This run uses the ASAP7 PDK with modified .lib files. The gates' delay, capacitance and power values were changed, so the results differ from those of the original ASAP7. The other PDK files (.lef, .gds, wire RC) are unchanged.

[src/rtl/display_pkg.sv]
// Shared types and helpers for the 7-segment display scan path.
package display_pkg;

    // Slot phase: dead-time blank first, then the digit is shown
    typedef enum logic {ST_BLANK, ST_SHOW} estado_t;

    localparam int unsigned NUM_DIG_DEF = 4;

    // Per-bit anode level that switches a digit off (anodes are active-low)
    localparam logic ANODO_OFF = '1;

    // Clock cycles per digit slot for a given full-frame refresh rate
    function automatic int unsigned slot_cycles(input int unsigned clk_hz,
                                                input int unsigned refresh_hz,
                                                input int unsigned num_dig);
        return clk_hz / (refresh_hz * num_dig);
    endfunction

endpackage

[src/rtl/contador_slot.sv]
// Free-running per-slot cycle counter: counts 0..SLOT_CYC-1 and wraps.
// fin_blank flags the last blank cycle, fin_slot the last cycle of the slot.
module contador_slot #(
    parameter int unsigned SLOT_CYC  = 100_000,
    parameter int unsigned BLANK_CYC = 1000,
    parameter int unsigned CNT_W     = 17
) (
    input  logic             clk,
    input  logic             rst,
    output logic [CNT_W-1:0] cnt,
    output logic             fin_blank,
    output logic             fin_slot
);

    // Slot cycle counter, wraps at the end of each slot
    always_ff @(posedge clk or posedge rst) begin
        if (rst)
            cnt <= '0;
        else if (fin_slot)
            cnt <= '0;
        else
            cnt <= cnt + 1'b1;
    end

    // Phase-end decodes from the current count
    always_comb begin
        fin_blank = (cnt == CNT_W'(BLANK_CYC - 1));
        fin_slot  = (cnt == CNT_W'(SLOT_CYC - 1));
    end

endmodule

[src/rtl/planificador_display.sv]
// Time-multiplex scheduler for a multi-digit 7-segment display.
// Double-buffers a packed nibble value (valid/ready), swaps it in at frame
// end, and scans one digit at a time with a blank dead-time per slot.
// Optional build macro: DISPLAY_BLANK_CEROS_EN (leading-zero suppression).
module planificador_display
    import display_pkg::*;
#(
    parameter int unsigned CLK_HZ     = 100_000_000,
    parameter int unsigned REFRESH_HZ = 250,
    parameter int unsigned NUM_DIG    = NUM_DIG_DEF,
    parameter int unsigned BLANK_CYC  = 1000
) (
    input  logic                 clk,
    input  logic                 rst,
    input  logic                 dato_valid,
    input  logic [4*NUM_DIG-1:0] dato,
    output logic                 dato_ready,
    output logic [NUM_DIG-1:0]   anodo,
    output logic [3:0]           digito,
    output logic                 frame_done
);

    localparam int unsigned SLOT_CYC = slot_cycles(CLK_HZ, REFRESH_HZ, NUM_DIG);
    localparam int unsigned CNT_W    = (SLOT_CYC > 1) ? $clog2(SLOT_CYC) : 1;
    localparam int unsigned IDX_W    = (NUM_DIG > 1) ? $clog2(NUM_DIG) : 1;
    localparam logic [IDX_W-1:0] ULTIMO = IDX_W'(NUM_DIG - 1);

    estado_t              estado, estado_sig;
    logic [IDX_W-1:0]     idx, idx_sig;
    logic [CNT_W-1:0]     cnt;
    logic                 fin_blank, fin_slot;
    logic [4*NUM_DIG-1:0] activo, pendiente;
    logic                 pend_flag;
    logic                 aceptar;
    logic [NUM_DIG-1:0]   anodo_sig;
    logic [3:0]           digito_sig;
    logic                 mostrar;

    contador_slot #(
        .SLOT_CYC  (SLOT_CYC),
        .BLANK_CYC (BLANK_CYC),
        .CNT_W     (CNT_W)
    ) u_contador (
        .clk       (clk),
        .rst       (rst),
        .cnt       (cnt),
        .fin_blank (fin_blank),
        .fin_slot  (fin_slot)
    );

    // State register: slot phase and digit index
    always_ff @(posedge clk or posedge rst) begin
        if (rst) begin
            estado <= ST_BLANK;
            idx    <= '0;
        end else begin
            estado <= estado_sig;
            idx    <= idx_sig;
        end
    end

    // Next state: slot end has priority and advances the digit index
    always_comb begin
        estado_sig = estado;
        idx_sig    = idx;
        if (fin_slot) begin
            estado_sig = ST_BLANK;
            idx_sig    = (idx == ULTIMO) ? '0 : idx + 1'b1;
        end else if (estado == ST_BLANK && fin_blank) begin
            estado_sig = ST_SHOW;
        end
    end

    // Output decode: nibble of the current digit, anode only during SHOW
    always_comb begin
        anodo_sig  = {NUM_DIG{ANODO_OFF}};
        digito_sig = 4'h0;
        mostrar    = 1'b1;
        for (int unsigned i = 0; i < NUM_DIG; i++) begin
            if (idx == IDX_W'(i))
                digito_sig = activo[4*i +: 4];
        end
`ifdef DISPLAY_BLANK_CEROS_EN
        // Digit is shown if it is digit 0 or any nibble at or above it is non-zero
        mostrar = (idx == '0);
        for (int unsigned i = 0; i < NUM_DIG; i++) begin
            if (IDX_W'(i) >= idx && activo[4*i +: 4] != 4'h0)
                mostrar = 1'b1;
        end
`endif
        if (estado == ST_SHOW && mostrar)
            anodo_sig[idx] = ~ANODO_OFF;
    end

    // Registered outputs; frame_done is pre-decoded one cycle early so the
    // registered pulse lands exactly on the last cycle of the last slot
    always_ff @(posedge clk or posedge rst) begin
        if (rst) begin
            anodo      <= {NUM_DIG{ANODO_OFF}};
            digito     <= 4'h0;
            frame_done <= 1'b0;
        end else begin
            anodo      <= anodo_sig;
            digito     <= digito_sig;
            frame_done <= (idx == ULTIMO) && (cnt == CNT_W'(SLOT_CYC - 2));
        end
    end

    assign aceptar = dato_valid && dato_ready;

    // Double buffer and handshake: pending swaps into active at frame end
    always_ff @(posedge clk or posedge rst) begin
        if (rst) begin
            activo     <= '0;
            pendiente  <= '0;
            pend_flag  <= 1'b0;
            dato_ready <= 1'b1;
        end else if (frame_done && pend_flag) begin
            activo     <= pendiente;
            pend_flag  <= 1'b0;
            dato_ready <= 1'b1;
        end else if (aceptar) begin
            pendiente  <= dato;
            pend_flag  <= 1'b1;
            dato_ready <= 1'b0;
        end
    end

endmodule

[config.mk]
export PLATFORM = asap7
export DESIGN_NAME = planificador_display
export DESIGN_NICKNAME = d
export VERILOG_FILES = /design/src/rtl/display_pkg.sv /design/src/rtl/contador_slot.sv /design/src/rtl/planificador_display.sv
export SDC_FILE = /design/constraint.sdc
export NUM_CORES = 1
export LEC_CHECK = 0
export ABC_AREA = 1
export ABC_CLOCK_PERIOD_IN_PS = 290
export BC_NLDM_LIB_FILES = /design/modified/asap7sc7p5t_AO_RVT_FF_nldm_211120.lib /design/modified/asap7sc7p5t_INVBUF_RVT_FF_nldm_220122.lib /design/modified/asap7sc7p5t_OA_RVT_FF_nldm_211120.lib /design/modified/asap7sc7p5t_SIMPLE_RVT_FF_nldm_211120.lib /design/modified/asap7sc7p5t_SEQ_RVT_FF_nldm_220123.lib
export BUFFER_PORTS_ARGS = -buffer_cell BUFx2_ASAP7_75t_R
export CORE_UTILIZATION = 60
export CORNER = BC
export CTS_BUF_LIST = BUFx16f_ASAP7_75t_R
export DETAILED_ROUTE_END_ITERATION = 16
export HOLD_SLACK_MARGIN = 6.0
export PLACE_DENSITY_LB_ADDON = 0.1
export SYNTH_ARGS = -nofsm -noshare
export SYNTH_HDL_FRONTEND = slang
export SYNTH_SLANG_ARGS = --single-unit
[constraint.sdc]
# times in ps, capacitances in fF
create_clock -name clk -period 290 [get_ports clk]
set_input_delay 14.5 -clock clk [delete_from_list [all_inputs] [get_ports clk]]
set_output_delay 14.5 -clock clk [all_outputs]
set_load 2 [all_outputs]
[asap7_excerpts/config.mk]
# Excerpt of asap7/config.mk
# A value set with ?= is a default, which the design's own settings replace.
export DONT_USE_CELLS          = *x1p*_ASAP7* *xp*_ASAP7*
export DONT_USE_CELLS          += SDF* ICG*
export MIN_ROUTING_LAYER       ?= M2
export MIN_CLK_ROUTING_LAYER   ?= M4
export MAX_ROUTING_LAYER       ?= M7
[asap7_excerpts/tech.lef]
# Excerpt of asap7/lef/asap7_tech_1x_201209.lef
LAYER M1
  TYPE ROUTING ;
  DIRECTION VERTICAL ;
  PITCH 0.036 ;
  WIDTH 0.018 ;
END M1
LAYER M2
  TYPE ROUTING ;
  DIRECTION HORIZONTAL ;
  WIDTH 0.018 ;
  PITCH 0.045 0.036 ;
END M2
LAYER M3
  TYPE ROUTING ;
  DIRECTION VERTICAL ;
  PITCH 0.036 ;
  WIDTH 0.018 ;
END M3
LAYER M4
  TYPE ROUTING ;
  DIRECTION HORIZONTAL ;
  PITCH 0.048 ;
  WIDTH 0.024 ;
END M4
LAYER M5
  TYPE ROUTING ;
  DIRECTION VERTICAL ;
  PITCH 0.048 ;
  WIDTH 0.024 ;
END M5
LAYER M6
  TYPE ROUTING ;
  DIRECTION HORIZONTAL ;
  PITCH 0.064 ;
  WIDTH 0.032 ;
END M6
LAYER M7
  TYPE ROUTING ;
  DIRECTION VERTICAL ;
  PITCH 0.064 ;
  WIDTH 0.032 ;
  TYPE ROUTING ;
  DIRECTION VERTICAL ;
END M7
# Excerpt of asap7/lef/asap7sc7p5t_28_R_1x_220121a.lef
SITE asap7sc7p5t
  CLASS CORE ;
  SIZE 0.054 BY 0.270 ;
END asap7sc7p5t
[asap7_excerpts/setRC.tcl]
# Excerpt of asap7/setRC.tcl
# kohm/um and fF/um, for estimates until the routed wires are extracted.
set_layer_rc -layer M2 -resistance 4.62311E-02 -capacitance 1.84542E-01
set_layer_rc -layer M3 -resistance 3.63251E-02 -capacitance 1.53955E-01
set_layer_rc -layer M4 -resistance 2.03083E-02 -capacitance 1.89434E-01
set_layer_rc -layer M5 -resistance 1.93005E-02 -capacitance 1.71593E-01
set_layer_rc -layer M6 -resistance 1.18619E-02 -capacitance 1.76146E-01
set_layer_rc -layer M7 -resistance 1.25311E-02 -capacitance 1.47030E-01
set_wire_rc -signal -resistance 3.23151E-02 -capacitance 1.73323E-01
set_wire_rc -clock -resistance 5.13971E-02 -capacitance 1.44549E-01
[asap7_excerpts/modified/cells.lib]
/* modified .lib (not the original values) */
/* An excerpt, not the whole library; the values are the modified ones that the flow read. It holds,
   for a selection of cell families, the type with the most total area after synthesis (run 1). It
   also covers part of the worst setup path after synthesis (run 1). Delay tables are given for some
   arcs of that path, cut to the rows and columns near its slews and loads. Where several tables fit
   an arc's edges, the slowest sets its delay; tables that set no delay on this path are left out.
   The other tables are samples, cut to their first index points. Units and nominal conditions, the
   same in each file, are given once. Everything else is left out. */
/* /design/modified/asap7sc7p5t_AO_RVT_FF_nldm_211120.lib (modified) */
library (asap7sc7p5t_AO_RVT_FF_nldm_211120) {
  delay_model : table_lookup;
  capacitive_load_unit (1,ff);
  leakage_power_unit : "1pW";
  time_unit : "1ps";
  voltage_unit : "1V";
  input_threshold_pct_fall : 50;
  input_threshold_pct_rise : 50;
  nom_voltage : 0.77;
  output_threshold_pct_fall : 50;
  output_threshold_pct_rise : 50;
  slew_lower_threshold_pct_fall : 10;
  slew_lower_threshold_pct_rise : 10;
  slew_upper_threshold_pct_fall : 90;
  slew_upper_threshold_pct_rise : 90;
  lu_table_template (delay_template_7x7_x1) {
    variable_1 : input_net_transition;
    variable_2 : total_output_net_capacitance;
  }
  cell (AO21x1_ASAP7_75t_R) {
    area : 0.08748;
    leakage_power () {
      value : 94.3174;
    }
    pin (Y) {
      direction : output;
      function : "(A1 * A2) + (B)";
      timing () {
        related_pin : "A1";
        timing_sense : positive_unate;
        timing_type : combinational;
        cell_rise (delay_template_7x7_x1) {
          index_1 ("5, 10, 20");
          index_2 ("0.72, 1.44");
          values ( \
            "12.0594, 14.2841", \
            "12.9181, 15.1464", \
            "14.3398, 16.6088" \
          );
        }
      }
    }
    pin (A1) {
      direction : input;
      capacitance : 0.576607;
      rise_capacitance : 0.576607;
      fall_capacitance : 0.568785;
    }
    pin (A2) {
      direction : input;
      capacitance : 0.589781;
      rise_capacitance : 0.589781;
      fall_capacitance : 0.589621;
    }
    pin (B) {
      direction : input;
      capacitance : 0.590051;
      rise_capacitance : 0.582941;
      fall_capacitance : 0.590051;
    }
  }
}
/* /design/modified/asap7sc7p5t_INVBUF_RVT_FF_nldm_220122.lib (modified) */
library (asap7sc7p5t_INVBUF_RVT_FF_nldm_211120) {
  lu_table_template (delay_template_7x7_x1) {
    variable_1 : input_net_transition;
    variable_2 : total_output_net_capacitance;
  }
  cell (BUFx6f_ASAP7_75t_R) {
    area : 0.1458;
    leakage_power () {
      value : 412.269;
    }
    pin (Y) {
      direction : output;
      function : "A";
      timing () {
        related_pin : "A";
        timing_sense : positive_unate;
        timing_type : combinational;
        cell_rise (delay_template_7x7_x1) {
          index_1 ("5, 10, 20");
          index_2 ("2.88, 5.76");
          values ( \
            "12.9683, 14.9388", \
            "14.796, 16.7565", \
            "17.7369, 19.7201" \
          );
        }
      }
    }
    pin (A) {
      direction : input;
      capacitance : 1.31983;
      rise_capacitance : 1.31983;
      fall_capacitance : 1.31632;
    }
  }
  cell (INVx1_ASAP7_75t_R) {
    area : 0.04374;
    leakage_power () {
      value : 32.6162;
    }
    pin (Y) {
      direction : output;
      function : "!A";
      timing () {
        related_pin : "A";
        timing_sense : negative_unate;
        timing_type : combinational;
        cell_rise (delay_template_7x7_x1) {
          index_1 ("10, 20, 40, 80");
          index_2 ("1.44, 2.88");
          values ( \
            "11.8428, 16.9941", \
            "15.5987, 21.7003", \
            "20.7714, 28.9449", \
            "28.0668, 38.9624" \
          );
        }
      }
    }
    pin (A) {
      direction : input;
      capacitance : 0.50595;
      rise_capacitance : 0.505922;
      fall_capacitance : 0.50595;
    }
  }
}
/* /design/modified/asap7sc7p5t_OA_RVT_FF_nldm_211120.lib (modified) */
library (asap7sc7p5t_OA_RVT_FF_nldm_211120) {
  lu_table_template (delay_template_7x7_x1) {
    variable_1 : input_net_transition;
    variable_2 : total_output_net_capacitance;
  }
  cell (OA21x2_ASAP7_75t_R) {
    area : 0.10206;
    leakage_power () {
      value : 134.968;
    }
    pin (Y) {
      direction : output;
      function : "(A1 * B) + (A2 * B)";
      timing () {
        related_pin : "A1";
        timing_sense : positive_unate;
        timing_type : combinational;
        cell_rise (delay_template_7x7_x1) {
          index_1 ("5, 10, 20");
          index_2 ("1.44, 2.88");
          values ( \
            "19.8829, 23.1", \
            "21.7408, 24.9586", \
            "25.3028, 28.4875" \
          );
        }
      }
    }
    pin (A1) {
      direction : input;
      capacitance : 0.439033;
      rise_capacitance : 0.433185;
      fall_capacitance : 0.439033;
    }
    pin (A2) {
      direction : input;
      capacitance : 0.460428;
      rise_capacitance : 0.460428;
      fall_capacitance : 0.460379;
    }
    pin (B) {
      direction : input;
      capacitance : 0.451788;
      rise_capacitance : 0.451788;
      fall_capacitance : 0.446769;
    }
  }
}
/* /design/modified/asap7sc7p5t_SIMPLE_RVT_FF_nldm_211120.lib (modified) */
library (asap7sc7p5t_SIMPLE_RVT_FF_nldm_250407) {
  lu_table_template (delay_template_7x7) {
    variable_1 : input_net_transition;
    variable_2 : total_output_net_capacitance;
  }
  power_lut_template (power_template_7x7) {
    variable_1 : input_transition_time;
    variable_2 : total_output_net_capacitance;
  }
  cell (AND2x2_ASAP7_75t_R) {
    area : 0.08748;
    cell_leakage_power : 87.7339;
    leakage_power () {
      value : 87.7339;
    }
    pin (Y) {
      direction : output;
      function : "(A * B)";
      timing () {
        related_pin : "A";
        timing_sense : positive_unate;
        timing_type : combinational;
        cell_rise (delay_template_7x7) {
          index_1 ("5, 10");
          index_2 ("1.44, 2.88");
          values ( \
            "17.7384, 20.7757", \
            "18.9223, 21.9568" \
          );
        }
      }
    }
    pin (A) {
      direction : input;
      capacitance : 0.480698;
      rise_capacitance : 0.480698;
      fall_capacitance : 0.471101;
    }
    pin (B) {
      direction : input;
      capacitance : 0.490459;
      rise_capacitance : 0.489718;
      fall_capacitance : 0.490459;
    }
  }
  cell (NAND2x1_ASAP7_75t_R) {
    area : 0.08748;
    cell_leakage_power : 80.3251;
    leakage_power () {
      value : 80.3251;
    }
    pin (Y) {
      direction : output;
      function : "(!A) + (!B)";
      timing () {
        related_pin : "B";
        timing_sense : negative_unate;
        timing_type : combinational;
        cell_rise (delay_template_7x7) {
          index_1 ("10, 20");
          index_2 ("0.72, 1.44");
          values ( \
            "6.39917, 8.13144", \
            "8.23788, 10.5288" \
          );
        }
      }
      internal_power () {
        related_pin : "B";
        rise_power (power_template_7x7) {
          index_1 ("5, 10");
          index_2 ("0.72, 1.44, 2.88");
          values ( \
            "0.378128, 0.413417, 0.445704", \
            "0.344875, 0.375492, 0.411102" \
          );
        }
      }
    }
    pin (A) {
      direction : input;
      capacitance : 1.14372;
      rise_capacitance : 1.14372;
      fall_capacitance : 1.10803;
    }
    pin (B) {
      direction : input;
      capacitance : 1.14538;
      rise_capacitance : 1.14368;
      fall_capacitance : 1.14538;
    }
  }
  cell (NAND3x1_ASAP7_75t_R) {
    area : 0.16038;
    pin (Y) {
      direction : output;
      function : "(!A) + (!B) + (!C)";
      timing () {
        related_pin : "A";
        timing_sense : negative_unate;
        timing_type : combinational;
        cell_rise (delay_template_7x7) {
          index_1 ("10, 20");
          index_2 ("1.44, 2.88");
          values ( \
            "8.88413, 12.2321", \
            "11.3709, 14.9316" \
          );
        }
      }
    }
    pin (A) {
      direction : input;
      capacitance : 1.50592;
      rise_capacitance : 1.50125;
      fall_capacitance : 1.50592;
    }
    pin (B) {
      direction : input;
      capacitance : 1.46488;
      rise_capacitance : 1.46488;
      fall_capacitance : 1.4173;
    }
    pin (C) {
      direction : input;
      capacitance : 1.41341;
      rise_capacitance : 1.41341;
      fall_capacitance : 1.36073;
    }
  }
  cell (NOR2x1_ASAP7_75t_R) {
    area : 0.08748;
    cell_leakage_power : 74.3141;
    leakage_power () {
      value : 74.3141;
    }
    pin (Y) {
      direction : output;
      function : "(!A * !B)";
      timing () {
        related_pin : "B";
        timing_sense : negative_unate;
        timing_type : combinational;
        cell_fall (delay_template_7x7) {
          index_1 ("5, 10, 20, 40");
          index_2 ("0.72, 1.44, 2.88");
          values ( \
            "5.53401, 7.28446, 10.6186", \
            "6.80999, 8.70943, 12.076", \
            "8.45788, 10.9694, 14.9859", \
            "10.6716, 13.9362, 19.2071" \
          );
        }
      }
      internal_power () {
        related_pin : "B";
        rise_power (power_template_7x7) {
          index_1 ("5, 10, 20");
          index_2 ("0.72, 1.44");
          values ( \
            "0.734299, 0.751269", \
            "0.715432, 0.729505", \
            "0.712098, 0.719238" \
          );
        }
      }
    }
    pin (A) {
      direction : input;
      capacitance : 0.838869;
      rise_capacitance : 0.810618;
      fall_capacitance : 0.838869;
    }
    pin (B) {
      direction : input;
      capacitance : 0.850226;
      rise_capacitance : 0.850226;
      fall_capacitance : 0.848717;
    }
  }
  cell (TIEHIx1_ASAP7_75t_R) {
    area : 0.04374;
    cell_leakage_power : 0.873494;
    leakage_power () {
      value : 0.873494;
    }
    pin (H) {
      direction : output;
      function : "1";
    }
  }
  cell (XOR2x1_ASAP7_75t_R) {
    area : 0.17496;
    pin (Y) {
      direction : output;
      function : "(A * !B) + (!A * B)";
      timing () {
        related_pin : "A";
        timing_sense : positive_unate;
        timing_type : combinational;
        when : "!B";
        cell_rise (delay_template_7x7) {
          index_1 ("20, 40");
          index_2 ("0.72, 1.44");
          values ( \
            "15.5721, 17.4936", \
            "18.5934, 20.4996" \
          );
        }
      }
    }
    pin (A) {
      direction : input;
      capacitance : 1.30935;
      rise_capacitance : 1.30935;
      fall_capacitance : 1.29953;
    }
    pin (B) {
      direction : input;
      capacitance : 1.30663;
      rise_capacitance : 1.30663;
      fall_capacitance : 1.25935;
    }
  }
  cell (XOR2x2_ASAP7_75t_R) {
    area : 0.16038;
    cell_leakage_power : 301.245;
    leakage_power () {
      value : 301.245;
    }
    pin (Y) {
      direction : output;
      function : "(A * !B) + (!A * B)";
    }
    pin (A) {
      direction : input;
      capacitance : 0.766786;
      rise_capacitance : 0.707414;
      fall_capacitance : 0.766786;
    }
    pin (B) {
      direction : input;
      capacitance : 0.83294;
      rise_capacitance : 0.83294;
      fall_capacitance : 0.827904;
    }
  }
}
/* /design/modified/asap7sc7p5t_SEQ_RVT_FF_nldm_220123.lib (modified) */
library (asap7sc7p5t_SEQ_RVT_FF_nldm_220123) {
  lu_table_template (delay_template_7x7) {
    variable_1 : input_net_transition;
    variable_2 : total_output_net_capacitance;
  }
  power_lut_template (passive_power_template_7x1) {
    variable_1 : input_transition_time;
  }
  cell (DFFASRHQNx1_ASAP7_75t_R) {
    area : 0.37908;
    leakage_power () {
      value : 173.511;
    }
    pin (QN) {
      direction : output;
      function : "IQN";
      timing () {
        related_pin : "CLK";
        timing_sense : non_unate;
        timing_type : rising_edge;
        cell_fall (delay_template_7x7) {
          index_1 ("5, 10");
          index_2 ("2.88, 5.76, 11.52");
          values ( \
            "38.3404, 46.2397, 58.9791", \
            "39.6015, 47.4984, 60.2373" \
          );
        }
      }
    }
    pin (CLK) {
      direction : input;
      capacitance : 0.477994;
      rise_capacitance : 0.477994;
      fall_capacitance : 0.47781;
      internal_power () {
        when : "(!D * !RESETN * !SETN * !QN)";
        rise_power (passive_power_template_7x1) {
          index_1 ("5, 10, 20");
          values ( \
            "0.364605, 0.359329, 0.354219" \
          );
        }
      }
    }
    pin (D) {
      direction : input;
      capacitance : 0.592258;
      rise_capacitance : 0.592258;
      fall_capacitance : 0.589485;
    }
    pin (RESETN) {
      direction : input;
      capacitance : 0.762764;
      rise_capacitance : 0.762764;
      fall_capacitance : 0.760288;
    }
    pin (SETN) {
      direction : input;
      capacitance : 1.10624;
      rise_capacitance : 1.104;
      fall_capacitance : 1.10624;
    }
    ff (IQN,IQNN) {
      clear : "!SETN";
      clocked_on : "CLK";
      next_state : "!D";
      preset : "!RESETN";
    }
  }
}
Results with the modified .lib:
; Word-level counts from Yosys, hierarchy flattened
; Cells that the tools add are included.
[word_totals]
input_bits = 19
register_bits = 63
word_cells = 47
[classes]
addsub = 2
mux = 15
bitwise_logic = 3
order_cmp = 2
n_eq_ne = 6
reduce_logical = 9
[op_table]
columns = operator, n
row1 = == test 17 bit (second input constant), 2
row2 = 2-to-1 mux 4 bit, 5
row3 = adder 17 x 1 -> 17 bit (second input constant), 1
row4 = == test 17 x 10 -> 1 bit (second input constant), 1
row5 = 2-to-1 mux 17 bit, 1
row6 = 2-to-1 mux 1 bit, 7
row7 = logical AND 1 bit, 5
row8 = == test 2 bit (second input constant), 2
row9 = NOT 4 bit, 1
row10 = nonzero test 2 bit, 2
row11 = less-than comparator 2 x 3 -> 1 bit (second input constant), 1
row12 = adder 2 x 1 -> 2 bit (second input constant), 1
row13 = demux 1 bit (select 2 bit), 1
row14 = == test 2 x 1 -> 1 bit (second input constant), 1
row15 = >= comparator 2 x 1 -> 1 bit (second input constant), 1
row16 = logical NOT 2 bit, 1
row17 = 2-to-1 mux 2 bit, 1
row18 = NOT 1 bit, 2
row19 = AND reduction 2 bit, 1

; Depth between registers and ports, before layout
; Gate-level depths: netlist (run 1).
[depth]
word_depth = 6
depth_mapped = 8
ltp_nobuf = 7

; Hierarchy
; Synthesis (run 1) repeated with hierarchy kept, for this count alone.
[hier_totals]
cells_unflattened = 317
area_unflattened_um2 = 46.977
[modules_own_cells]
columns = module, seq_area_each_um2, area_each_um2, n_inst, cells_per_inst
row1 = planificador_display, 17.438, 30.851, 1, 203
row2 = contador_slot, 6.444, 16.125, 1, 114

; Worst setup path after synthesis (run 1)
; No wires, ideal clock.
[synth_path]
kind = flip-flop to flip-flop
from = reg u_contador.cnt[8]
to = reg idx[0]
path_slack_ps = 157.4
n_path_buf = 0
period_less_slack_ps = 132.6
t_arrival_ps = 120.2
path_stages_with_launch = 7
cell_sequence = DFFASRHQNx1 > INVx1 > NOR2x1 > NAND2x1 > NOR2x1 > NAND3x1 > XOR2x1
[synth_via]
elab_chain_len = 1
[synth_rtl]
columns = element, line_no
row1 = "start, declared", contador_slot.sv:10  ; output logic [CNT_W-1:0] cnt,
row2 = "start signal, assigned", contador_slot.sv:22  ; cnt <= cnt + 1'b1;
row3 = == test 17 bit, contador_slot.sv:28  ; fin_slot = (cnt == CNT_W'(SLOT_CYC - 1));
row4 = "end signal, assigned", planificador_display.sv:58  ; idx <= idx_sig;
row5 = "end, declared", planificador_display.sv:29  ; logic [IDX_W-1:0] idx, idx_sig;
; Every way passes these cells.
; A chain may end at the register's enable or synchronous reset.

; Final worst setup path (run 1)
[layout_path]
from = reg frame_done
to = reg pendiente[14]
[layout_via]
elab_chain_len = 3
[layout_rtl]
columns = element, line_no
row1 = "start, declared", planificador_display.sv:20  ; output logic frame_done
row2 = "start signal, assigned", planificador_display.sv:105  ; frame_done <= (idx == ULTIMO) && (cnt == CNT_W'(SLOT_CYC - 2));
row3 = logical AND 1 bit, planificador_display.sv:118  ; end else if (frame_done && pend_flag) begin
row4 = NOT 1 bit (no line), -
row5 = AND reduction 2 bit (no line), -
row6 = "end signal, assigned", planificador_display.sv:123  ; pendiente <= dato;
row7 = "end, declared", planificador_display.sv:32  ; logic [4*NUM_DIG-1:0] activo, pendiente;
; Every way passes these cells.

; The excerpt's cells in the synthesized netlist (run 1)
[synth_cell_usage]
columns = lib_cell, n, total_area_um2
row1 = DFFASRHQNx1, 63, 23.882
row2 = NAND2x1, 55, 4.811
row3 = NOR2x1, 52, 4.549
row4 = INVx1, 41, 1.793
row5 = XOR2x2, 11, 1.764
row6 = OA21x2, 17, 1.735
row7 = AO21x1, 18, 1.575
row8 = NAND3x1, 8, 1.283
row9 = BUFx6f, 6, 0.875
row10 = XOR2x1, 4, 0.700
row11 = AND2x2, 1, 0.087
row12 = TIEHIx1, 1, 0.044
row13 = types not in the excerpt (16), 43, 5.905
row14 = total, 320, 49.003

; Worst setup path after synthesis (run 1), arc by arc
; No wires, ideal clock.
[synth_path_start]
kind = flip-flop to flip-flop
launch_clk_at_ps = 0.0
[synth_arcs]
columns = lib_cell, arc, edge_in_out, in_slew_ps, load_fF, arc_delay_ps
row1 = DFFASRHQNx1, CLK to QN, rise to fall, 0.0, 4.42, 41.3
row2 = INVx1, A to Y, fall to rise, 28.0, 2.79, 24.2
row3 = NOR2x1, B to Y, rise to fall, 30.9, 1.15, 11.4
row4 = NAND2x1, B to Y, fall to rise, 13.6, 0.85, 7.4
row5 = NOR2x1, B to Y, rise to fall, 9.3, 1.51, 8.7
row6 = NAND3x1, A to Y, fall to rise, 12.5, 2.45, 11.9
row7 = XOR2x1, A to Y, rise to rise, 20.9, 0.59, 15.4
[synth_path_end]
t_arrival_ps = 120.2
t_required_ps = 277.6
path_slack_ps = 157.4

Results with the modified .lib:
==> results.tsv, run 1 <==
stage	metric	value	unit
outcome	status	complete, no violations	
timing	maxSlewHeadroom	0.575	
route	remaining_drc_errors	0	
route	wl_per_cell	1.56	µm
place	pre_cts_slack	116	ps
critical_path	critical-path-max-stage-delay	49	ps
place	numPortBuffers	28	
flow_run	drv_cap	0	
timing	slew_viol_final	0	
yosys	seq_area_frac_synth	0.487	
global_routing	grt.overflow.total	0	
timing	setup-violations-final	0	
critical_path	cp.arrival	208	ps
timing	period_share	0.612	
critical_path	path_cells	NOR2x1 > INVx4 > NAND2x2 > OA21x2	
route	ant_nets	0	
clock_tree	cts_tree	done	
final_layout	nFillCells	398	
place	dp_cells	467	
clock_tree	cts_buffers	9	
clock_tree	cts-root-buf	BUFx16f	
timing	hold_viol	0	
floorplan	placement_rows	33	
power_and_ir_drop	combPwrFrac	0.041	
yosys	syn_area	49.0	µm²
power_and_ir_drop	intPower	0.000608	W
power_and_ir_drop	netSwitchingFraction	0.211	
global_routing	grt_pass1_wl	1.35	mm
place	dp_hpwl	558	µm
global_routing	grt_pass1_vias	2851	
critical_path	cp-end-kind	flop	
power_and_ir_drop	p_clk_frac	0.653	
critical_path	crit_fanout	32	
yosys	yosys_register_bits	63	
power_and_ir_drop	ir_drop	5.42	mV
floorplan	pin_count	29	
floorplan	die_h	11.0	µm
clock_tree	cts_sinks	63	
yosys	ys_types	28	
power_and_ir_drop	seqPwrFrac	0.305	
global_routing	grt_max_degree	33	
final_layout	final_cells	511	
timing	rsz0062_at_grt	no	
floorplan	die_w	11.0	µm
global_routing	track_usage	0.0868	
hold_path	hp-class	in2reg	
place	gp_congestion	0.565	
critical_path	critPathLaunch	frame_done	
route	firstDrtPassIters	3	
route	vias_per_cell	5.81	
final_layout	fin_area	59.8	µm²
timing	worst_pin_slew	136	ps
route	drt_iter0_drc	101	
clock_tree	clk_path_buf_depth	2	
timing	setup_tns	0	ps
route	vias	2970	
power_and_ir_drop	p_sw	0.000162	W
critical_path	cp-start-kind	flop	
floorplan	core-area	79.9	µm²
final_layout	multiInputGateArea	21.4	µm²
clock_tree	clk_pin_slew	9	ps
critical_path	reg2reg_from	frame_done	
route	drt_wl_total	797	µm
floorplan	die_area	122	µm²
yosys	yosysWarnings	1	
power_and_ir_drop	power_density	12900	mW/mm²
final_layout	fin_nets	460	
critical_path	path_class	reg2reg	
final_layout	final_util	0.749	
timing	fmax	5630	MHz
power_and_ir_drop	total_leakage_power	37.5	nW
final_layout	syn_to_final_growth	22.0	%
timing	fin_crit	178	ps
clock_tree	clk_latency	44	ps
yosys	synthCells	320	
critical_path	critPathSlowestCell	NAND2x2	
place	dpl_cell_area	54.4	µm²
clock_tree	h-tree-depth	3	
final_layout	ff_latch_area	23.9	µm²
timing	layout_setup_ws	112	ps
yosys	syn_area_per_cell	0.153	µm²
critical_path	required	320	ps
floorplan	initial_utilization	0.614	
final_layout	n_antenna_cell	0	
hold_path	holdCritStartpoint	dato[15]	
timing	fin_skew	3.95	ps
final_layout	drive_above_1_share	0.265	
## worst paths after layout
path,depth (start not counted),end,slack [ps]
min in group asynchronous,2,u_contador.cnt[11],10
max in group asynchronous,3,activo[9],203
setup reg to reg,4,pendiente[14],112
hold / removal,3,pendiente[15],9
setup / recovery,4,pendiente[14],112
hold reg to reg,1,digito[1],32
## power by group through the flow
stage               Sequential, W  Clock (W)  Combinational, W
floorplan                0.000241          0         0.0000121
global placement         0.000240          0         0.0000205
detailed placement       0.000240          0         0.0000206
CTS                      0.000235   0.000505         0.0000304
global route             0.000235   0.000516         0.0000335
finish                   0.000235   0.000503         0.0000317
## metal layers
layer / routed length, µm / part of all wire / up-vias / global-route usage
M1: - / - / 1150 / -
M2: 326 / 0.41 / 1644 / 0.210
M3: 381 / 0.48 / 156 / 0.163
M4: 72 / 0.090 / 20 / 0.0299
M5: 17 / 0.021 / 0 / 0.0263
M6: 0 / 0 / 0 / 0
M7: 0 / 0 / - / 0
## placed cells by master, fill, tap and decap left out
master | synthesis | layout
AND2x2 | 1 | 1
AND3x1 | 1 | 1
AO21x1 | 18 | 18
AOI211x1 | 3 | 3
AOI21x1 | 3 | 3
AOI22x1 | 5 | 5
BUFx16f | 0 | 9
BUFx2 | 1 | 57
BUFx3 | 2 | 2
DFFASRHQNx1 | 63 | 63
INVx1 | 41 | 41
INVx2 | 2 | 4
INVx3 | 0 | 2
INVx4 | 2 | 4
INVx5 | 1 | 1
NAND2x1 | 55 | 55
NAND2x2 | 3 | 3
NAND3x1 | 8 | 8
NOR2x1 | 52 | 52
NOR2x2 | 6 | 6
NOR3x1 | 7 | 7
NOR3x2 | 1 | 1
OA21x2 | 17 | 17
OAI21x1 | 4 | 4
TIEHIx1 | 1 | 63
XOR2x1 | 4 | 4
XOR2x2 | 11 | 11
## cell usage after synthesis, drive strengths merged
cell	n	area [µm²]
AOI21	3	0.350
OAI21	4	0.467
NOR2	58	5.42
XOR2	15	2.46
DFFASRHQN	63	23.9
NAND2	58	5.25
TIEHI	1	0.0437
INV	46	2.19
AOI22	5	0.729
AOI211	3	0.525
BUF	11	1.50
OA21	17	1.74
AND3	1	0.0875
AO21	18	1.57
NOR3	8	1.41
AND2	1	0.0875
NAND3	8	1.28
## cells by family (layout without fill, tap and decap cells)
| family | after synthesis | in the layout | share of synthesized area |
|---|---|---|---|
| and+or+nand+nor | 134 | 134 | 0.276 |
| buffers and inverters | 57 | 120 | 0.0753 |
| xor gates and xnor gates | 15 | 15 | 0.0503 |
| other | 1 | 63 | 0.000893 |
| AOI/OAI and AO/OA | 50 | 50 | 0.110 |
| DFF | 63 | 63 | 0.487 |
## final cells by class
class | instances | share of cell area
Multi-Input combinational cell | 199 | 0.358
Inverter | 46 | 0.0368
Clock inverter | 6 | 0.00707
Sequential cell | 63 | 0.399
Tie cell | 63 | 0.0461
Clock buffer | 9 | 0.0483
Timing Repair Buffer | 59 | 0.0724
Tap cell | 66 | 0.0322
## sequential cells by signal (all words and copies together) (netlist names), 2 cells and up
name / flops
u_contador.cnt: 17
activo: 16
pendiente: 16
anodo: 4
digito: 4
idx: 2
## what timing repair did
action,4_1_cts,5_1_grt
hold endpoints to repair,17,0
hold buffers,29,0
setup buffers,0,0
gates resized for setup,0,0
## stage by stage
stage | power, W | hold WS, ps
6_report | 0.000771 | 8.70
5_1_grt | 0.000784 | 7.23
4_1_cts | 0.000770 | 6.15
3_5_place_dp | 0.000260 | 33.0
3_3_place_gp | 0.000260 | 31.6
2_1_floorplan | 0.000253 | 24.6
## worst max-delay path: cells and delay by family, from the launching register on
kind | cells | cell delay, ps
simple gates | 2 | 63
flops | 1 | 35
buf+inv | 1 | 29
compound gates | 1 | 34
(Power assumes the default switching activity.)
==> inputs of run 2 (changes only) <==
--- a/config.mk
+++ b/config.mk
@@ -6,7 +6,7 @@
 export NUM_CORES = 1
 export LEC_CHECK = 0
 export ABC_AREA = 1
-export ABC_CLOCK_PERIOD_IN_PS = 290
+export ABC_CLOCK_PERIOD_IN_PS = 185
 export BC_NLDM_LIB_FILES = /design/modified/asap7sc7p5t_AO_RVT_FF_nldm_211120.lib /design/modified/asap7sc7p5t_INVBUF_RVT_FF_nldm_220122.lib /design/modified/asap7sc7p5t_OA_RVT_FF_nldm_211120.lib /design/modified/asap7sc7p5t_SIMPLE_RVT_FF_nldm_211120.lib /design/modified/asap7sc7p5t_SEQ_RVT_FF_nldm_220123.lib
 export BUFFER_PORTS_ARGS = -buffer_cell BUFx2_ASAP7_75t_R
 export CORE_UTILIZATION = 60
==> constraint.sdc (replaced) <==
# times in ps, capacitances in fF
create_clock -name clk -period 185 [get_ports clk]
set_input_delay 9.25 -clock clk [delete_from_list [all_inputs] [get_ports clk]]
set_output_delay 9.25 -clock clk [all_outputs]
set_load 2 [all_outputs]
Results with the modified .lib:
==> run 2 against run 1 <==
  * Wire length decreased by 2.0%
  * Register-to-register slack got worse by 80 ps
  * Clock power is 61% higher
  * Clock skew is 0.45 ps higher
  * Global-route usage hardly changed
  * Cell count rose by 1.8%
  * Hold slack improved by 6.4 ps
  * Design area up 1.3%
  * Flip-flop and latch count is the same
  * Utilization up 1.0 points
  * Critical path type unchanged
==> results.tsv, run 2 (synthesis results as in run 1) <==
stage	metric	value	unit
global_routing	grt_pass1_wl	1.34	mm
power_and_ir_drop	seqPwrFrac	0.300	
route	drt_iter0_drc	82	
power_and_ir_drop	intPower	0.000965	W
critical_path	crit_family	simple AND/OR/NAND/NOR gates	
route	drt_wl_total	781	µm
floorplan	die_area	122	µm²
timing	worst_pin_slew	86.1	ps
critical_path	path_cells	INVx5 > NAND2x2 > INVx4 > NAND2x2 > OA21x2	
critical_path	cp-start-kind	flop	
route	firstDrtPassIters	4	
timing	hold_viol	0	
clock_tree	cts-root-buf	BUFx16f	
critical_path	cp.arrival	183	ps
clock_tree	clk_path_buf_depth	2	
floorplan	pin_count	29	
floorplan	die_w	11.0	µm
final_layout	fin_nets	469	
route	remaining_drc_errors	0	
global_routing	grt_max_degree	33	
critical_path	crit_fanout	32	
critical_path	critical-path-max-stage-delay	37	ps
critical_path	timing.critical_path.mode_cell	NAND2x2	
power_and_ir_drop	total_leakage_power	38.5	nW
timing	period_share	0.826	
timing	rsz0062_at_grt	no	
clock_tree	holdBufCountCts	36	
timing	slew_viol_final	0	
place	dpl_cell_area	54.5	µm²
clock_tree	h-tree-depth	3	
power_and_ir_drop	p_clk_frac	0.657	
final_layout	drive_above_1_share	0.282	
timing	setup-violations-final	0	
global_routing	grt_pass1_vias	2834	
clock_tree	cts_buffers	9	
clock_tree	cts_setup_buffers	0	
route	wl_per_cell	1.50	µm
timing	fmax	6540	MHz
clock_tree	cts_sinks	63	
timing	fin_crit	153	ps
power_and_ir_drop	p_sw	0.000265	W
critical_path	cp_num_buf_inv	2	
final_layout	reg_top3	u_contador.cnt: 17 flops, activo: 16 flops, pendiente: 16 flops	
floorplan	core-area	79.9	µm²
floorplan	placement_rows	33	
global_routing	track_usage	0.0864	
power_and_ir_drop	combPwrFrac	0.044	
critical_path	path_class	reg2reg	
global_routing	grt.overflow.total	0	
final_layout	largest_register	u_contador.cnt	
clock_tree	clk_pin_slew	10	ps
final_layout	layout_common_cells	BUFx2 (64), DFFASRHQNx1 (63), TIEHIx1 (63)	
route	ant_nets	0	
flow_run	drv_cap	0	
clock_tree	cts_resized	0	
critical_path	cp-end-kind	flop	
timing	fin_skew	4.40	ps
outcome	status	complete, no violations	
timing	maxSlewHeadroom	0.731	
final_layout	largest_reg_flops	17	
clock_tree	cts_tree	done	
route	vias	3085	
clock_tree	clk_latency	43	ps
hold_path	hp-class	in2async	
critical_path	critPathSlowestCell	DFFASRHQNx1	
timing	setup_tns	0	ps
power_and_ir_drop	ir_drop	10.4	mV
final_layout	fin_area	60.6	µm²
floorplan	die_h	11.0	µm
final_layout	final_common_cell	BUFx2	
critical_path	required	215	ps
final_layout	syn_to_final_growth	23.7	%
power_and_ir_drop	power_density	20300	mW/mm²
final_layout	n_antenna_cell	0	
place	numPortBuffers	28	
floorplan	initial_utilization	0.614	
route	vias_per_cell	5.93	
power_and_ir_drop	netSwitchingFraction	0.215	
place	dp_hpwl	565	µm
place	gp_congestion	0.576	
run 2: worst paths after layout:
| path | from | endpoint | slack (ps) | depth (start not counted) |
|---|---|---|---|---|
| worst max-delay path | dato_ready | pendiente[6] | 32 | 5 |
| worst min-delay path | rst | pendiente[12] | 15 | 4 |
| worst max register to register | dato_ready | pendiente[6] | 32 | 5 |
| worst min register to register | u_contador.cnt[0] | u_contador.cnt[0] | 32 | 0 |
| max in group asynchronous | rst | anodo[2] | 103 | 5 |
| min in group clk | dato[8] | pendiente[8] | 17 | 4 |
run 2: metal layers:
metal / share of wire / track usage / wire length (µm) / vias up
M3: 0.47 / 0.157 / 365 / 171
M6: 0 / 0 / 0 / 0
M5: 0.026 / 0.0317 / 20 / 0
M7: 0 / 0 / 0 / -
M4: 0.090 / 0.0279 / 70 / 16
M2: 0.42 / 0.211 / 325 / 1729
M1: - / - / - / 1169
run 2: per-stage QoR:
stage	power, W	setup slack [ps]	hold slack (ps)	instances	util
finish	0.00123	32.2	15.1	520	0.759
global route	0.00126	27.9	15.4	520	0.759
CTS	0.00123	35.6	14.5	520	0.759
detailed placement	0.000409	37.9	31.0	469	0.683
global placement	0.000409	38.3	30.3	469	0.683
floorplan	0.000395	52.4	19.3	382	-
run 2: area by class of cell:
| class | instances | area [µm²] |
|---|---|---|
| inverter | 46 | 2.20 |
| tap | 66 | 1.92 |
| fill | 398 | 19.3 |
| tie | 63 | 2.76 |
| multi-input combinational | 199 | 21.4 |
| clock inverter | 6 | 0.539 |
| sequential | 63 | 23.9 |
| timing repair buffer | 68 | 5.02 |
| clock buffer | 9 | 2.89 |
run 2: worst reg2reg max path: stages (launching register included):
cell         delay [ps]
DFFASRHQNx1          37
INVx5                10
NAND2x2               9
INVx4                 8
NAND2x2              33
OA21x2               43
run 2: power groups by stage:
stage | Combinational (W) | Sequential [W] | Clock, W
after floorplan | 0.0000191 | 0.000376 | 0
after global placement | 0.0000330 | 0.000376 | 0
after detailed placement | 0.0000331 | 0.000376 | 0
after CTS | 0.0000522 | 0.000369 | 0.000813
after global routing | 0.0000567 | 0.000368 | 0.000831
final | 0.0000535 | 0.000369 | 0.000808
==> inputs of run 3 (changes only) <==
--- a/config.mk
+++ b/config.mk
@@ -6,10 +6,10 @@
 export NUM_CORES = 1
 export LEC_CHECK = 0
 export ABC_AREA = 1
-export ABC_CLOCK_PERIOD_IN_PS = 185
+export ABC_CLOCK_PERIOD_IN_PS = 132
 export BC_NLDM_LIB_FILES = /design/modified/asap7sc7p5t_AO_RVT_FF_nldm_211120.lib /design/modified/asap7sc7p5t_INVBUF_RVT_FF_nldm_220122.lib /design/modified/asap7sc7p5t_OA_RVT_FF_nldm_211120.lib /design/modified/asap7sc7p5t_SIMPLE_RVT_FF_nldm_211120.lib /design/modified/asap7sc7p5t_SEQ_RVT_FF_nldm_220123.lib
 export BUFFER_PORTS_ARGS = -buffer_cell BUFx2_ASAP7_75t_R
-export CORE_UTILIZATION = 60
+export CORE_UTILIZATION = 54
 export CORNER = BC
 export CTS_BUF_LIST = BUFx16f_ASAP7_75t_R
 export DETAILED_ROUTE_END_ITERATION = 16
==> constraint.sdc (replaced) <==
# times in ps, capacitances in fF
create_clock -name clk -period 132 [get_ports clk]
set_input_delay 6.6 -clock clk [delete_from_list [all_inputs] [get_ports clk]]
set_output_delay 6.6 -clock clk [all_outputs]
set_load 2 [all_outputs]
Results with the modified .lib:
==> run 3 against run 2 <==
  * The run now ends with negative setup slack unresolved
  * Worst setup slack got worse by 42 ps
  * Design area rose by 8.2%
  * Sequential power rose by 40%
  * Combinational power rose by 43%
  * Non-clock buffer count rose by 44
  * Largest power group unchanged
  * Cell count grew 9.0%
  * Register-to-register slack lost 42 ps
  * Power grew 43%
  * Via count grew 4.4%
  * Clock power is 45% higher
  * Hold slack got worse by 2.9 ps
==> results.tsv, run 3 (synthesis results as in run 1) <==
stage	metric	value	unit
critical_path	reg2reg_from	frame_done	
final_layout	nFillCells	427	
clock_tree	cts_tree	done	
floorplan	core-area	86.8	µm²
critical_path	crit_fanout	7	
critical_path	required	162	ps
outcome	violations	negative setup slack	
final_layout	largest_register	u_contador.cnt	
final_layout	fin_area	65.6	µm²
route	firstDrtPassIters	4	
power_and_ir_drop	ir_drop	12.6	mV
timing	setup-violations-final	27	
global_routing	grt_pass1_wl	1.47	mm
final_layout	largest_reg_flops	17	
timing	layout_setup_ws	-10.3	ps
timing	maxSlewHeadroom	0.767	
final_layout	layout_common_cells	BUFx2 (64), DFFASRHQNx1 (63), TIEHIx1 (63)	
place	pre_cts_slack	-4.55	ps
outcome	status	complete, but fails checks	
final_layout	syn_to_final_growth	33.8	%
final_layout	final_common_cell	BUFx2	
route	vias	3220	
final_layout	fin_nets	513	
timing	worst_pin_slew	74.6	ps
floorplan	pin_count	29	
critical_path	r2r_setup_slack	-10	ps
place	dp_hpwl	615	µm
power_and_ir_drop	total_leakage_power	49.7	nW
timing	fin_skew	3.70	ps
power_and_ir_drop	power_density	26900	mW/mm²
timing	period_share	1.08	
critical_path	critPathLaunch	frame_done	
critical_path	cp-start-kind	flop	
floorplan	die_area	133	µm²
route	drt_iter0_drc	44	
route	ant_nets	0	
place	dp_cells	504	
floorplan	placement_rows	34	
timing	fmax	7030	MHz
place	numPortBuffers	28	
critical_path	cp.arrival	173	ps
final_layout	n_antenna_cell	0	
route	wl_per_cell	1.56	µm
timing	slew_viol_final	0	
timing	fin_crit	142	ps
place	gp_congestion	0.573	
clock_tree	h-tree-depth	3	
global_routing	grt.overflow.total	0	
critical_path	path_class	reg2reg	
hold_path	hp-class	in2reg	
flow_run	drv_cap	0	
clock_tree	cts_sinks	63	
floorplan	initial_utilization	0.565	
hold_path	holdCritStartpoint	dato[15]	
global_routing	grt_pass1_vias	3102	
floorplan	die_h	11.5	µm
route	wl_m3	428	µm
floorplan	die_w	11.5	µm
place	dpl_cell_area	57.8	µm²
timing	setup_tns	-149	ps
timing	hold_viol	0	
global_routing	track_usage	0.0867	
route	m2_length	353	µm
critical_path	cp-end-kind	flop	
clock_tree	clk_pin_slew	11	ps
clock_tree	cts-root-buf	BUFx16f	
clock_tree	clk_latency	44	ps
timing	rsz0062_at_grt	yes	
route	vias_per_cell	5.68	
route	drt_wl_total	884	µm
final_layout	reg_top3	u_contador.cnt: 17 flops, activo: 16 flops, pendiente: 16 flops	
route	wl_m4	82	µm
clock_tree	clk_path_buf_depth	2	
clock_tree	cts_buffers	9	
final_layout	drive_above_1_share	0.361	
final_layout	final_cells	567	
global_routing	grt_max_degree	35	
route	remaining_drc_errors	0	
[run 3: changes by cell type in the layout (fill, tap and decap cells not counted), moves of 2 or more]
cell and change:
BUFx3 +36, BUFx6f +7, INVx1 -4, INVx2 +4, INVx5 +2, NOR2x1 -3, NOR2x2 +3
[run 3: path summary, 6_finish.rpt]
path | to | cells after the start
max | pendiente[11] | 6
min reg2reg | digito[1] | 1
min | pendiente[15] | 4
max in group asynchronous | activo[9] | 5
min in group asynchronous | u_contador.cnt[1] | 4
max reg2reg | pendiente[11] | 6
[run 3: metal layers]
metal / global-route usage / up-vias / share of wire
M1: - / 1259 / -
M2: 0.209 / 1784 / 0.40
M3: 0.167 / 154 / 0.48
M4: 0.0248 / 21 / 0.093
M5: 0.0266 / 2 / 0.024
M6: 0 / 0 / 0
M7: 0 / - / 0
[run 3: area by class of cell]
cell class,instances,area [µm²],share of cell area
multi-input combinational,199,21.6,0.329
clock inverter,7,0.904,0.0138
tap,68,1.98,0.0302
inverter,46,2.29,0.0349
sequential,63,23.9,0.364
tie,63,2.76,0.0420
clock buffer,9,2.89,0.0440
timing repair buffer,112,9.30,0.142
[run 3: critical path, cell delays in order (launching register included)]
cell,delay (ps)
DFFASRHQNx1,40
NOR2x2,14
INVx4,11
NAND2x2,11
BUFx6f,21
NAND2x1,8
OA21x2,20
[run 3: report_power, final]
part	switching, W	total (W)	internal (W)
Sequential	0	0.000516	0.000516
Combinational	0.0000395	0.0000764	0.0000368
Clock	0.000355	0.00117	0.000813
Total	0.000395	0.00176	0.00137
[run 3: metrics by stage]
step | hold WS, ps | total power, W | util
3_5_place_dp | 27.7 | 0.000574 | 0.666
6_report | 12.3 | 0.00176 | 0.756
3_3_place_gp | 27.5 | 0.000574 | 0.666
4_1_cts | 11.1 | 0.00176 | 0.752
2_1_floorplan | 16.7 | 0.000554 | -
5_1_grt | 11.5 | 0.00179 | 0.756
[run 3: timing repair]
| action | in CTS | in global routing |
|---|---|---|
| gates cloned | 3 | 0 |
| endpoints found under the setup margin | 30 | 45 |
| hold buffers | 36 | 0 |
| hold endpoints to repair | 29 | 0 |
| setup buffers | 6 | 2 |
| pin swaps | 5 | 11 |
| gates resized for setup | 11 | 5 |
